$ cat src/rtl/logic_unit_pipe.sv
// Two-stage pipelined bitwise logic unit with valid/ready ports, zero/parity flags
// and an accepted-transaction counter. Define LU_POPCOUNT_EN to add the popcnt output.
module logic_unit_pipe #(
  parameter int WIDTH = 32,
  parameter int CNT_W = 16
) (
  input  logic                         clk,
  input  logic                         rst_n,
  input  logic                         in_valid,
  output logic                         in_ready,
  input  logic [WIDTH-1:0]             a,
  input  logic [WIDTH-1:0]             b,
  input  logic [2:0]                   op,
  output logic                         out_valid,
  input  logic                         out_ready,
  output logic [WIDTH-1:0]             y,
  output logic                         zero,
  output logic                         parity,
`ifdef LU_POPCOUNT_EN
  output logic [$clog2(WIDTH+1)-1:0]   popcnt,
`endif
  output logic [CNT_W-1:0]             txn_cnt
);

  typedef enum logic [2:0] {
    OP_AND    = 3'b000,
    OP_OR     = 3'b001,
    OP_XOR    = 3'b010,
    OP_NAND   = 3'b011,
    OP_NOR    = 3'b100,
    OP_XNOR   = 3'b101,
    OP_PASS_A = 3'b110,
    OP_NOT_A  = 3'b111
  } op_e;

  // Handshake: a beat transfers on a rising edge where valid & ready are both high.
  // valid never waits on ready; ready depends only on registered state and out_ready.

  logic             s1_valid;
  logic [WIDTH-1:0] s1_a;
  logic [WIDTH-1:0] s1_b;
  op_e              s1_op;

  logic             s1_adv;
  logic             s2_adv;
  logic             accept;

  logic [WIDTH-1:0] res;
  logic             res_zero;
  logic             res_parity;

  assign s2_adv   = !out_valid || out_ready;
  assign s1_adv   = !s1_valid || s2_adv;
  assign in_ready = s1_adv;
  assign accept   = in_valid && in_ready;

  // Stage 1: capture operands; data registers only load on an actual accept.
  always_ff @(posedge clk or negedge rst_n) begin
    if (!rst_n) begin
      s1_valid <= 1'b0;
      s1_a     <= '0;
      s1_b     <= '0;
      s1_op    <= OP_AND;
    end else if (s1_adv) begin
      s1_valid <= in_valid;
      if (in_valid) begin
        s1_a  <= a;
        s1_b  <= b;
        s1_op <= op_e'(op);
      end
    end
  end

  always_comb begin
    res = '0;
    unique case (s1_op)
      OP_AND:    res = s1_a & s1_b;
      OP_OR:     res = s1_a | s1_b;
      OP_XOR:    res = s1_a ^ s1_b;
      OP_NAND:   res = ~(s1_a & s1_b);
      OP_NOR:    res = ~(s1_a | s1_b);
      OP_XNOR:   res = ~(s1_a ^ s1_b);
      OP_PASS_A: res = s1_a;
      OP_NOT_A:  res = ~s1_a;
      default:   res = '0;
    endcase
  end

  assign res_zero   = ~|res;
  assign res_parity = ^res;

  // Stage 2: results only load when stage 1 holds a beat, so bubbles leave y untouched.
  always_ff @(posedge clk or negedge rst_n) begin
    if (!rst_n) begin
      out_valid <= 1'b0;
      y         <= '0;
      zero      <= 1'b0;
      parity    <= 1'b0;
    end else if (s2_adv) begin
      out_valid <= s1_valid;
      if (s1_valid) begin
        y      <= res;
        zero   <= res_zero;
        parity <= res_parity;
      end
    end
  end

`ifdef LU_POPCOUNT_EN
  localparam int PC_W = $clog2(WIDTH+1);

  logic [PC_W-1:0] res_pc;

  always_comb begin
    res_pc = '0;
    for (int i = 0; i < WIDTH; i++) begin
      res_pc = res_pc + PC_W'(res[i]);
    end
  end

  always_ff @(posedge clk or negedge rst_n) begin
    if (!rst_n) begin
      popcnt <= '0;
    end else if (s2_adv && s1_valid) begin
      popcnt <= res_pc;
    end
  end
`endif

  // Wraps naturally at the counter width.
  always_ff @(posedge clk or negedge rst_n) begin
    if (!rst_n) begin
      txn_cnt <= '0;
    end else if (accept) begin
      txn_cnt <= txn_cnt + CNT_W'(1);
    end
  end

endmodule

$ cat config.mk
export PLATFORM = ihp-sg13g2
export DESIGN_NAME = logic_unit_pipe
export DESIGN_NICKNAME = d
export VERILOG_FILES = /design/src/rtl/logic_unit_pipe.sv
export SDC_FILE = /design/constraint.sdc
export NUM_CORES = 1
export LEC_CHECK = 0
export ABC_AREA = 1
export BUFFER_PORTS_ARGS = -buffer_cell sg13g2_buf_4
export CAP_MARGIN = 20
export CORE_MARGIN = 20
export CORE_UTILIZATION = 25
export CTS_CLUSTER_DIAMETER = 200
export CTS_CLUSTER_SIZE = 5
export DETAILED_ROUTE_END_ITERATION = 8
export SYNTH_ARGS = -nofsm -noshare
export SYNTH_HDL_FRONTEND = slang
export SYNTH_SLANG_ARGS = --single-unit
$ cat constraint.sdc
create_clock -name clk -period 2.6 [get_ports clk]
set_clock_uncertainty 0.1 [all_clocks]
set_input_delay 0.13 -clock clk [delete_from_list [all_inputs] [get_ports clk]]
set_output_delay 0.13 -clock clk [all_outputs]
set_load 0.03 [all_outputs]
## Word-level counts from Yosys, hierarchy flattened

Index checks and enable logic that the tools add are counted.

| cells by class | value |
|---|---|
| eq/ne operators | 7 |
| mux-type cells | 1 |
| reductions and logical operators | 11 |
| bitwise operators | 7 |
| add/sub/neg operators | 1 |

Operator list:

| cell | number |
|---|---|
| $pmux W32 S8 | 1 |
| $not A32 Y32 | 4 |
| $and A32 B32 Y32 | 1 |
| $or A32 B32 Y32 | 1 |
| $reduce_or A32 Y1 | 1 |
| $reduce_xor A32 Y1 | 1 |
| $xor A32 B32 Y32 | 1 |
| $add A16 B1 Y16 const B | 1 |
| $eq A3 B3 Y1 const B | 4 |
| $eq A3 B2 Y1 const B | 2 |
| $reduce_and A2 Y1 | 2 |
| $eq A3 B1 Y1 const B | 1 |
| $logic_not A1 Y1 | 3 |
| $logic_not A3 Y1 | 1 |
| $logic_or A1 B1 Y1 | 2 |
| $logic_and A1 B1 Y1 | 1 |

| storage, ports and cells | value |
|---|---|
| logic and storage cells | 36 |
| bits of input ports | 71 |
| register bits | 119 |
| output and inout bits | 52 |

## Depth between registers and ports, before layout

Gate-level depths: netlist of the first run.

| logic depth | value |
|---|---|
| depth in word-level cells | 5 |
| gate-level depth with buffers | 21 |
| depth with buffers taken out | 19 |

## Worst setup path after synthesis of the first run

No wires, ideal clock.

| path | value |
|---|---|
| kind | register to register |
| start point | register s1_op[1] |
| end point | register parity |
| data required time | 2.381 ns |
| setup slack | 0.906 ns |
| path buffers | 3 |
| arrival | 1.475 ns |
| stages on the path, launching flop included | 18 |
| clock period less this slack | 1.694 ns |
| path through | dfrbpq_1 buf_16 inv_8 nand3_1 buf_8 nand2_2 buf_8 nand2_2 nand3_1 nor2b_2 xor2_1 xnor2_1 nand2_1 nand2_1 xor2_1 nand2_1 nand3_1 nand2_2 |

| between the ends | value |
|---|---|
| word-level cells in the longest chain between the ends | 3 |
| elaborated cells between the ends (all ways) | 10 |
| classes of those cells | eq/ne (7); mux (1); reduce/logical (2) |

RTL lines:

| element | line | RTL |
|---|---|---|
| start: declaration | 42 | `op_e s1_op;` |
| start signal: assignment | 69 | `s1_op <= op_e'(op);` |
| $eq A3 B3 Y1 (tied with other cells) | 76 | `unique case (s1_op)` |
| $pmux W32 S8 (*) | 76 |  |
| $reduce_xor A32 Y1 (*) | 90 | `assign res_parity = ^res;` |
| end signal: assignment | 104 | `parity <= res_parity;` |
| end: declaration | 18 | `output logic parity,` |

Every way passes the cells marked *; elsewhere a longest branch is shown, timed or not.
A chain may end at the register's enable or synchronous reset.

## Worst setup path after layout of the first run

Ends and elaborated chain as after synthesis.

==> out/metrics.yaml, run 1 <==
core_um2: 58100
areaGrowthSynthToFinish_pct: 29.3
instances_no_fill: 1431
drv_cap: 0
hold_buffers: 70
setup_viol: 0
antenna_found_initial: 0
antenna_left: 0
clk_latency_ns: 0.38
die_h_um: 284
avgSynthCellArea_um2: 13.0
cts.sinks: 119
crit_fanout: 8
crit_required_ns: 2.76
final_common_cell: "nand2_1"
drcViolationCount: 0
outcome: "complete, but fails checks"
rsz0062_at_grt: "false"
leakage_nw: 2550
cts_root_buf: "buf_8"
netSwitchingFraction: 0.299
grt_pass1_vias: 8096
grt_max_degree: 17
hold_viol_final: 0
violations: "fanout limit"
power_frac_seq: 0.375
yosysTopAreaCellShare: 0.391
p_clk_frac: 0.300
grt-ovfl-total: 0
drt_iter0_drc: 337
ir_worst_vdd_uv: 10200
fin_nets: 1495
drv_fanout: 1
synth_seq_cells: 119
fin_tns_setup_ns: 0
drive_gt1_frac: 0.155
path_clk_slew_ns: 0.02
fin_crit_sh: 0.876
num_rows: 63
startpoint_type: "flip-flop"
hpwl_mm: 30.0
power_density_nw_per_um2: 445
synthTopCellsByArea: "dfrbpq_1 39%, nand2_1 18%, nor2_1 8.4%"
power.internal_mw: 6.01
start_util: 0.257
dpl.cell_count: 1303
post-cts-setup-buffers: 0
ctsResizeCount: 0
syn_nets: 1216
n_tap_cell: 0
syn_area_um2: 14900
place.gp.congestion: 0.525
fmax_ghz: 0.439
dieArea_um2: 80800
yosys.area.top_type: "dfrbpq_1"
die_w_um: 284
grt_first_pass_wirelength_mm: 55.9
p_comb_frac: 0.324
synth.distinct_cells: 31
grt_util_all_layers: 0.0603
crit_type: "reg -> reg"
dr.pass1.iters: 5
power_mw: 8.59
netlist_instances: 1145
wl_mm: 36.8
synth_seq_area_share: 0.391
avgViaCountPerCell: 5.56
max-slew-margin-rel: 0.852
hold_class: "reg -> reg"
port_buffers: 122
boundaryPins: 123
cp-end-kind: "flip-flop"
ctsLongestPathBuffers: 3
drt-wirelength-per-cell_um: 25.7
power.switching_mw: 2.57
cts_tree: "built"
numCtsBuffers: 49
min_period_ns: 2.28
final_cell_mix: "368 x nand2_1, 172 x nor2_1, 122 x buf_4"
vias: 7951
drv_slew: 0
htree_levels: 5
worstMarginPinSlew_ns: 0.370
yosysWarnings: 1
arrival_ns: 2.44
diodes: 0
power by group through the flow:
stage | combinational (mW) | clock, mW | sequential [mW]
global placement | 2.70 | 0 | 3.24
floorplan | 1.69 | 0 | 3.41
finish | 2.79 | 2.58 | 3.22
CTS | 2.81 | 2.60 | 3.23
detailed placement | 2.73 | 0 | 3.24
global route | 3.07 | 2.70 | 3.27
registers in the layout (all words and copies together) (netlist names):
signal	cells
y	32
s1_a	32
zero	1
parity	1
txn_cnt	16
out_valid	1
s1_valid	1
s1_op	3
s1_b	32
Yosys cell counts:
| master | count |
|---|---|
| nor2_2 | 5 |
| buf_1 | 19 |
| inv_1 | 68 |
| nand2_1 | 368 |
| buf_2 | 7 |
| dfrbpq_1 | 119 |
| inv_8 | 2 |
| inv_2 | 1 |
| mux2_1 | 39 |
| nand2b_1 | 20 |
| nand3b_1 | 1 |
| o21ai_1 | 9 |
| inv_4 | 1 |
| nor2b_1 | 46 |
| and2_1 | 2 |
| xnor2_1 | 35 |
| nor4_1 | 3 |
| xor2_1 | 8 |
| nand2_2 | 21 |
| nor2b_2 | 13 |
| nand4_1 | 4 |
| and3_1 | 1 |
| a21oi_2 | 1 |
| buf_16 | 1 |
| nor2_1 | 172 |
| a21oi_1 | 83 |
| a21o_1 | 1 |
| buf_8 | 16 |
| nor3_1 | 5 |
| nand3_1 | 66 |
| buf_4 | 8 |
path summary, 6_finish.rpt:
kind                                            to                 start  slack [ns]  cells after the start
hold reg to reg              out_valid$_DFFE_PN0P_  s1_valid$_DFFE_PN0P_        0.19                      1
setup / recovery                parity$_DFFE_PN0P_  s1_op[1]$_DFFE_PN0P_        0.32                     17
max in group asynchronous     s1_b[31]$_DFFE_PN0P_                 rst_n        1.42                      5
min in group asynchronous  txn_cnt[15]$_DFFE_PN0P_                 rst_n        0.25                      2
hold / removal               out_valid$_DFFE_PN0P_  s1_valid$_DFFE_PN0P_        0.19                      1
setup reg to reg                parity$_DFFE_PN0P_  s1_op[1]$_DFFE_PN0P_        0.32                     17
stage by stage:
stage,instance area (µm²),worst slack [ns],hold WS [ns],utilization
2_1_floorplan,14900,0.906,0.127,-
3_3_place_gp,16600,0.385,0.175,0.286
3_5_place_dp,16600,0.353,0.184,0.286
4_1_cts,19300,0.345,0.190,0.332
5_1_grt,19300,0.143,0.160,0.332
6_report,19300,0.323,0.190,0.332
area by class of cell:
cell class	instances	area, µm²
clock buffer	49	1500
clock inverter	9	49.0
fill	3881	38800
inverter	72	425
multi-input combinational	903	7920
sequential	119	5830
timing repair buffer	279	3560
metal layers:
layer	vias to the layer above	track usage	wire length, µm
Metal1	4243	-	-
Metal2	3523	0.135	17400
Metal3	185	0.108	18100
Metal5	-	0	0
Metal4	0	0.00107	1260
logic make-up (layout without fill, tap and decap cells):
group,Yosys count,count (layout),synth area share
AOI/OAI and AO/OA,94,94,0.0578
muxes,39,39,0.0474
buffers and inverters,123,409,0.0781
DFF,119,119,0.391
and+or+nand+nor,727,727,0.384
xor gates and xnor gates,43,43,0.0418
critical path: stages (launching register included):
cell      delay (ns)
dfrbpq_1        0.27
buf_1           0.14
nor3_1          0.21
buf_1           0.22
buf_1           0.22
nor2_1          0.07
nand2_1         0.04
nand2_1         0.07
nor2b_2         0.12
nand2_1         0.07
nand2_1         0.10
xnor2_1         0.15
nand2_1         0.07
nand2_2         0.06
xor2_1          0.10
nand2_1         0.04
nand3_1         0.09
nand2_2         0.04
(Power assumes the default switching activity.)
==> inputs of run 2 (changes only) <==
--- a/config.mk
+++ b/config.mk
@@ -5,7 +5,6 @@
 export SDC_FILE = /design/constraint.sdc
 export NUM_CORES = 1
 export LEC_CHECK = 0
-export ABC_AREA = 1
 export BUFFER_PORTS_ARGS = -buffer_cell sg13g2_buf_4
 export CAP_MARGIN = 20
 export CORE_MARGIN = 20
==> run 2 against run 1 <==
  * The run still ends with fanout limit unresolved
  * Cell count decreased by 28%
  * Via count decreased by 23%
  * Utilization grew 1.1 points
  * Critical path depth shrank 5
  * Synthesized area decreased by 14%
  * Fmax up 10%
  * Combinational power down 23%
  * Non-clock buffer count rose by 3
  * Synthesized cell count decreased by 33%
  * Highest routed layer unchanged
==> out/metrics.yaml, run 2 <==
fmax_ghz: 0.484  # +10%
hold_class: "reg -> reg"
drive_gt1_frac: 0.177  # +0.0217
post_dp_cell_area_um2: 14600  # -12%
avgSynthCellArea_um2: 16.7  # +28%
yosysMostFrequentCell: "dfrbpq_1"
slowest_stage: "dfrbpq_1"
min_period_ns: 2.07  # -0.210 ns
fin_nets: 1093  # -27%
endpoint: "parity$_DFFE_PN0P_"
ctsLongestPathBuffers: 3  # unchanged
arrival_ns: 2.22  # -0.22 ns
port_buffers: 122  # unchanged
areaGrowthSynthToFinish_pct: 35.0
die_h_um: 267  # -6.2%
crit_top_cell: "xnor2_1"
crit_fanout: 8  # unchanged
drcViolationCount: 0  # unchanged
synthTopCellsByCount: "119 x dfrbpq_1, 99 x mux2_1, 97 x o21ai_1"
grt_util_all_layers: 0.0535  # -0.00682
worstMarginPinSlew_ns: 0.360  # -0.0102 ns
drv_fanout: 1  # unchanged
synthTopCellsByArea: "dfrbpq_1 45%, mux2_1 14%, a221oi_1 7.0%"
largestRegisters: "s1_a: 32 flops, s1_b: 32 flops, y: 32 flops"
antenna_found_initial: 0  # unchanged
num_rows: 59  # -6.3%
synth_seq_area_share: 0.453  # +0.0627
n_tap_cell: 0  # unchanged
vias: 6141  # -23%
leakage_nw: 2210  # -13%
ys.flop_type: "dfrbpq_1"
crit_path_cell_trace: "buf_1 > buf_1 > buf_1 > o21ai_1 > a221oi_1 > mux2_1 > xnor2_1 > xnor2_1 > xnor2_1 > xnor2_1 > xnor2_1 > o21ai_1"
htree_levels: 5  # unchanged
numCtsBuffers: 49  # unchanged
outcome: "complete, but fails checks"
violations: "fanout limit"
netlist_instances: 770  # -33%
path_depth: 12  # -5
dr.pass1.iters: 5  # unchanged
dieArea_um2: 71200  # -12%
setup_viol: 0  # unchanged
power_density_nw_per_um2: 454  # +2.0%
max-slew-margin-rel: 0.856  # +0.00408
fin_ws_ns: 0.532  # +0.210 ns
avgViaCountPerCell: 5.97  # +7.4%
rsz0062_at_grt: "false"
synth_seq_cells: 119  # unchanged
grt_first_pass_wirelength_mm: 43.6  # -22%
syn_area_um2: 12900  # -14%
grt_max_degree: 17  # unchanged
pre_cts_slack_ns: 0.550  # +0.197 ns
slowest_delay_ns: 0.26  # about the same
path_clk_slew_ns: 0.02  # about the same
die_w_um: 267  # -6.2%
synth.distinct_cells: 23  # -26%
crit_start: "s1_op[2]$_DFFE_PN0P_"
ctsResizeCount: 0  # unchanged
reg2reg_to: "parity$_DFFE_PN0P_"
start_util: 0.254  # -0.00249
path_delay_family: "XOR/XNOR gates"
boundaryPins: 123  # unchanged
wl_mm: 28.6  # -22%
reg2reg_from: "s1_op[2]$_DFFE_PN0P_"
hold_viol_final: 0  # unchanged
rrSetupSlack_ns: 0.53  # +0.21 ns
crit_type: "reg -> reg"
yosys.area.top_type: "dfrbpq_1"
cts_tree: "built"
cts.sinks: 119  # unchanged
power_mw: 7.88  # -8.2%
post-cts-setup-buffers: 0  # unchanged
yosysTopAreaCellShare: 0.453  # +0.0627
startpoint_type: "flip-flop"
drt-wirelength-per-cell_um: 27.8  # +7.9%
crit_required_ns: 2.75  # about the same
core_um2: 50500  # -13%
clk_latency_ns: 0.37  # about the same
drv_slew: 0  # unchanged
syn_nets: 841  # -31%
cp_num_buf_inv: 3  # unchanged
diodes: 0  # unchanged
grt_pass1_vias: 6345  # -22%
final_common_cell: "buf_4"
hpwl_mm: 22.7  # -24%
cts_root_buf: "buf_8"
reg2regPathDepth: 12  # -5
fin_area_um2: 17400  # -10%
grt-ovfl-total: 0  # unchanged
yosysWarnings: 1  # unchanged
fin_tns_setup_ns: 0  # unchanged
drt_iter0_drc: 265  # -21%
drv_cap: 0  # unchanged
fin_crit_sh: 0.795  # -0.0806
place.gp.congestion: 0.512  # -2.5%
antenna_left: 0  # unchanged
ir_worst_vdd_uv: 7640  # -25%
cp-end-kind: "flip-flop"
final_cell_mix: "122 x buf_4, 119 x dfrbpq_1, 99 x mux2_1"
[run 2: cell count changes after synthesis, moves of 63 or more]
cell	change
nand2_1	-293
nor2_1	-78
inv_1	-65
a21oi_1	-80
nand3_1	-63
o21ai_1	+88
[run 2: per-stage QoR]
| step | util | hold WS (ns) | instances |
|---|---|---|---|
| after detailed placement | 0.290 | 0.174 | 900 |
| after global routing | 0.344 | 0.191 | 1029 |
| after CTS | 0.344 | 0.182 | 1029 |
| after floorplan | - | 0.127 | 770 |
| after global placement | 0.290 | 0.174 | 900 |
| final | 0.344 | 0.177 | 1029 |
[run 2: final cells by class]
cell class | count | area, µm²
Clock buffer | 49 | 1500
Clock inverter | 9 | 49.0
Fill cell | 3222 | 33200
Inverter | 3 | 16.3
Multi-Input combinational cell | 567 | 6370
Sequential cell | 119 | 5830
Timing Repair Buffer | 282 | 3590
[run 2: cell families (layout without fill, tap and decap cells)]
family                    Yosys count  after routing  synth area share
DFF                               119            119             0.453
AOI/OAI and AO/OA                 162            162             0.141
buffers and inverters              84            343            0.0507
and+or+nand+nor                   259            259             0.162
xor gates and xnor gates           47             47            0.0531
muxes                              99             99             0.140
[run 2: metal layers]
metal   global-route usage  routed length [µm]  part of all wire
Metal4            0.000241                 386             0.014
Metal5                   0                   0                 0
Metal2               0.123               14300              0.50
Metal3              0.0936               13800              0.48
[run 2: worst reg2reg max path, stage delays in order, from the launching register on]
cell      delay (ns)
dfrbpq_1        0.26
buf_1           0.16
buf_1           0.15
buf_1           0.16
o21ai_1         0.10
a221oi_1        0.16
mux2_1          0.20
xnor2_1         0.13
xnor2_1         0.13
xnor2_1         0.12
xnor2_1         0.12
xnor2_1         0.11
o21ai_1         0.06
[run 2: power by group]
group	switching (mW)	internal, mW
combinational	1.07	1.06
sequential	0.232	2.94
clock	0.735	1.83
[run 2: worst min-delay path by stage]
| stage | startpoint | end | slack, ns | depth (start not counted) |
|---|---|---|---|---|
| floorplan | rst_n | out_valid$_DFFE_PN0P_ | 0.13 | 0 |
| global placement | txn_cnt[15]$_DFFE_PN0P_ | txn_cnt[15]$_DFFE_PN0P_ | 0.17 | 1 |
| detailed placement | txn_cnt[15]$_DFFE_PN0P_ | txn_cnt[15]$_DFFE_PN0P_ | 0.17 | 1 |
| CTS | txn_cnt[15]$_DFFE_PN0P_ | txn_cnt[15]$_DFFE_PN0P_ | 0.18 | 1 |
| global route | b[10] | s1_b[10]$_DFFE_PN0P_ | 0.19 | 3 |
| finish | txn_cnt[15]$_DFFE_PN0P_ | txn_cnt[15]$_DFFE_PN0P_ | 0.18 | 1 |
[run 2: timing repair]
action,in CTS,in global routing
endpoints found under the setup margin,0,0
hold buffers,71,0
endpoints found under the hold margin,74,0
==> inputs of run 3 (changes only) <==
==> constraint.sdc (replaced) <==
create_clock -name clk -period 1.7 [get_ports clk]
set_clock_uncertainty 0.1 [all_clocks]
set_input_delay 0.085 -clock clk [delete_from_list [all_inputs] [get_ports clk]]
set_output_delay 0.085 -clock clk [all_outputs]
set_load 0.03 [all_outputs]
==> run 3 against run 2 <==
  * The flow finishes with violations (fanout limit, setup timing)
  * Clock power up 54%
  * Wire length up 5.9%
  * Final area rose by 7.1%
  * Global-route usage is 0.24 points higher
  * Critical path depth unchanged
  * Register-to-register slack lost 0.64 ns
  * Largest power group unchanged
  * Highest routed layer is now Metal5
==> out/metrics.yaml, run 3 (same netlist as run 2, synthesis figures left out) <==
drv_cap: 0  # unchanged
wl_mm: 30.3  # +5.9%
dr.pass1.iters: 4  # -1
leakage_nw: 2150  # -2.7%
grt_pass1_vias: 6754  # +6.4%
htree_levels: 5  # unchanged
post_dp_cell_area_um2: 15600  # +6.8%
rsz0062_at_grt: "true"
core_um2: 50500  # unchanged
final_cell_mix: "130 x buf_4, 119 x buf_1, 116 x dfrbpq_1"
instances_no_fill: 1117  # +8.6%
ctsLongestPathBuffers: 3  # unchanged
grt_first_pass_wirelength_mm: 45.5  # +4.4%
grtUsagemetal4: 0.000662  # +0.000421
grt_util_all_layers: 0.0559  # +0.00242
final_common_cell: "buf_4"
hpwl_mm: 23.9  # +5.0%
n_tap_cell: 0  # unchanged
grt_use_metal3: 0.0947  # +0.00113
boundaryPins: 123  # unchanged
fin_nets: 1180  # +8.0%
crit_required_ns: 1.84  # -0.91 ns
vias: 6462  # +5.2%
port_buffers: 122  # unchanged
dieArea_um2: 71200  # unchanged
fin_area_um2: 18600  # +7.1%
place.gp.congestion: 0.512  # about the same
cp-end-kind: "flip-flop"
arrival_ns: 1.95  # -0.27 ns
start_util: 0.254  # unchanged
path_clk_slew_ns: 0.03  # about the same
largestRegisters: "s1_a: 32 flops, s1_b: 32 flops, y: 32 flops"
grt-ovfl-total: 0  # unchanged
drv_slew: 0  # unchanged
max-slew-margin-rel: 0.903  # +0.0465
drive_gt1_frac: 0.221  # +0.0443
areaGrowthSynthToFinish_pct: 44.6
fin_ws_ns: -0.110  # -0.642 ns
fin_crit_sh: 1.06  # +0.269
numCtsBuffers: 49  # unchanged
antenna_found_initial: 0  # unchanged
power_density_nw_per_um2: 675  # +49%
antenna_left: 0  # unchanged
ir_worst_vdd_uv: 11500  # +51%
holdWs_ns: 0.180  # +0.00210 ns
drv_fanout: 1  # unchanged
die_w_um: 267  # unchanged
cts_root_buf: "buf_8"
die_h_um: 267  # unchanged
grt_max_degree: 17  # unchanged
drcViolationCount: 0  # unchanged
crit_fanout: 8  # unchanged
dpl.cell_count: 972  # +8.0%
avgViaCountPerCell: 5.79  # -3.1%
hold_viol_final: 0  # unchanged
gr-usage-metal2: 0.132  # +0.00909
rrSetupSlack_ns: -0.11  # -0.64 ns
setup_viol: 2  # +2
cts.sinks: 119  # unchanged
outcome: "complete, but fails checks"
hold_class: "reg -> reg"
crit_type: "reg -> reg"
worstMarginPinSlew_ns: 0.243  # -0.117 ns
fillers: 3200  # -0.68%
grt_busiest_layer: "Metal2"
fmax_ghz: 0.553  # +14%
startpoint_type: "flip-flop"
clk_latency_ns: 0.37  # about the same
violations: "fanout limit, setup timing"
min_period_ns: 1.81  # -0.258 ns
diodes: 0  # unchanged
pre_cts_slack_ns: -0.144  # -0.694 ns
cts_tree: "built"
drt-wirelength-per-cell_um: 27.1  # -2.5%
drt_iter0_drc: 257  # -3.0%
fin_tns_setup_ns: -0.132  # -0.132 ns
num_rows: 59  # unchanged
## run 3: cell count changes in the layout (fill, tap and decap cells not counted), sizes merged
cell,delta
buf,+88
## run 3: path summary, 6_finish.rpt
| path | startpoint | to | cells after the start |
|---|---|---|---|
| setup / recovery | s1_op[2]$_DFFE_PN0P_ | parity$_DFFE_PN0P_ | 12 |
| hold / removal | txn_cnt[15]$_DFFE_PN0P_ | txn_cnt[15]$_DFFE_PN0P_ | 1 |
| setup reg to reg | s1_op[2]$_DFFE_PN0P_ | parity$_DFFE_PN0P_ | 12 |
| hold reg to reg | txn_cnt[15]$_DFFE_PN0P_ | txn_cnt[15]$_DFFE_PN0P_ | 1 |
| max in group asynchronous | rst_n | y[2]$_DFFE_PN0P_ | 4 |
| min in group asynchronous | rst_n | s1_a[15]$_DFFE_PN0P_ | 2 |
## run 3: power by group
part | total (mW) | switching (mW) | internal [mW]
Sequential | 4.84 | 0.341 | 4.50
Clock | 3.95 | 1.14 | 2.81
Combinational | 3.76 | 1.81 | 1.95
## run 3: per-layer routing
layer	vias up	wire, µm	share of wire
Metal3	72	14100	0.47
Metal1	3475	-	-
Metal4	2	347	0.011
Metal5	-	4	0.00013
Metal2	2913	15800	0.52
## run 3: layout make-up
type                    instances  area [µm²]  area share
clock inverters                 9        49.0     0.00263
clock buffers                  50        1510      0.0813
flip-flops and latches        119        5840       0.314
repair buffers                369        4770       0.257
multi-input cells             567        6410       0.345
inverters                       3        16.3    0.000878
## run 3: critical path, stage by stage, from the launching register on
cell and delay, ns:
dfrbpq_2 0.19, buf_4 0.10, buf_8 0.09, buf_16 0.08, nand2b_1 0.10, a221oi_1 0.15
mux2_1 0.16, xnor2_1 0.12, xnor2_1 0.12, xnor2_1 0.13, xnor2_1 0.13, xnor2_1 0.10
o21ai_1 0.09
## run 3: through the flow
stage	util	power, mW
after floorplan	-	7.03
after global placement	0.310	8.37
after detailed placement	0.310	8.46
after CTS	0.366	12.6
after global routing	0.368	13.2
final	0.368	12.6
## run 3: repair_timing
action | in CTS | in global routing
hold buffers | 71 | 0
endpoints found under the hold margin | 85 | 0
pin swaps | 13 | 18
setup buffers | 7 | 9
endpoints found under the setup margin | 2 | 4
gates resized for setup | 17 | 8
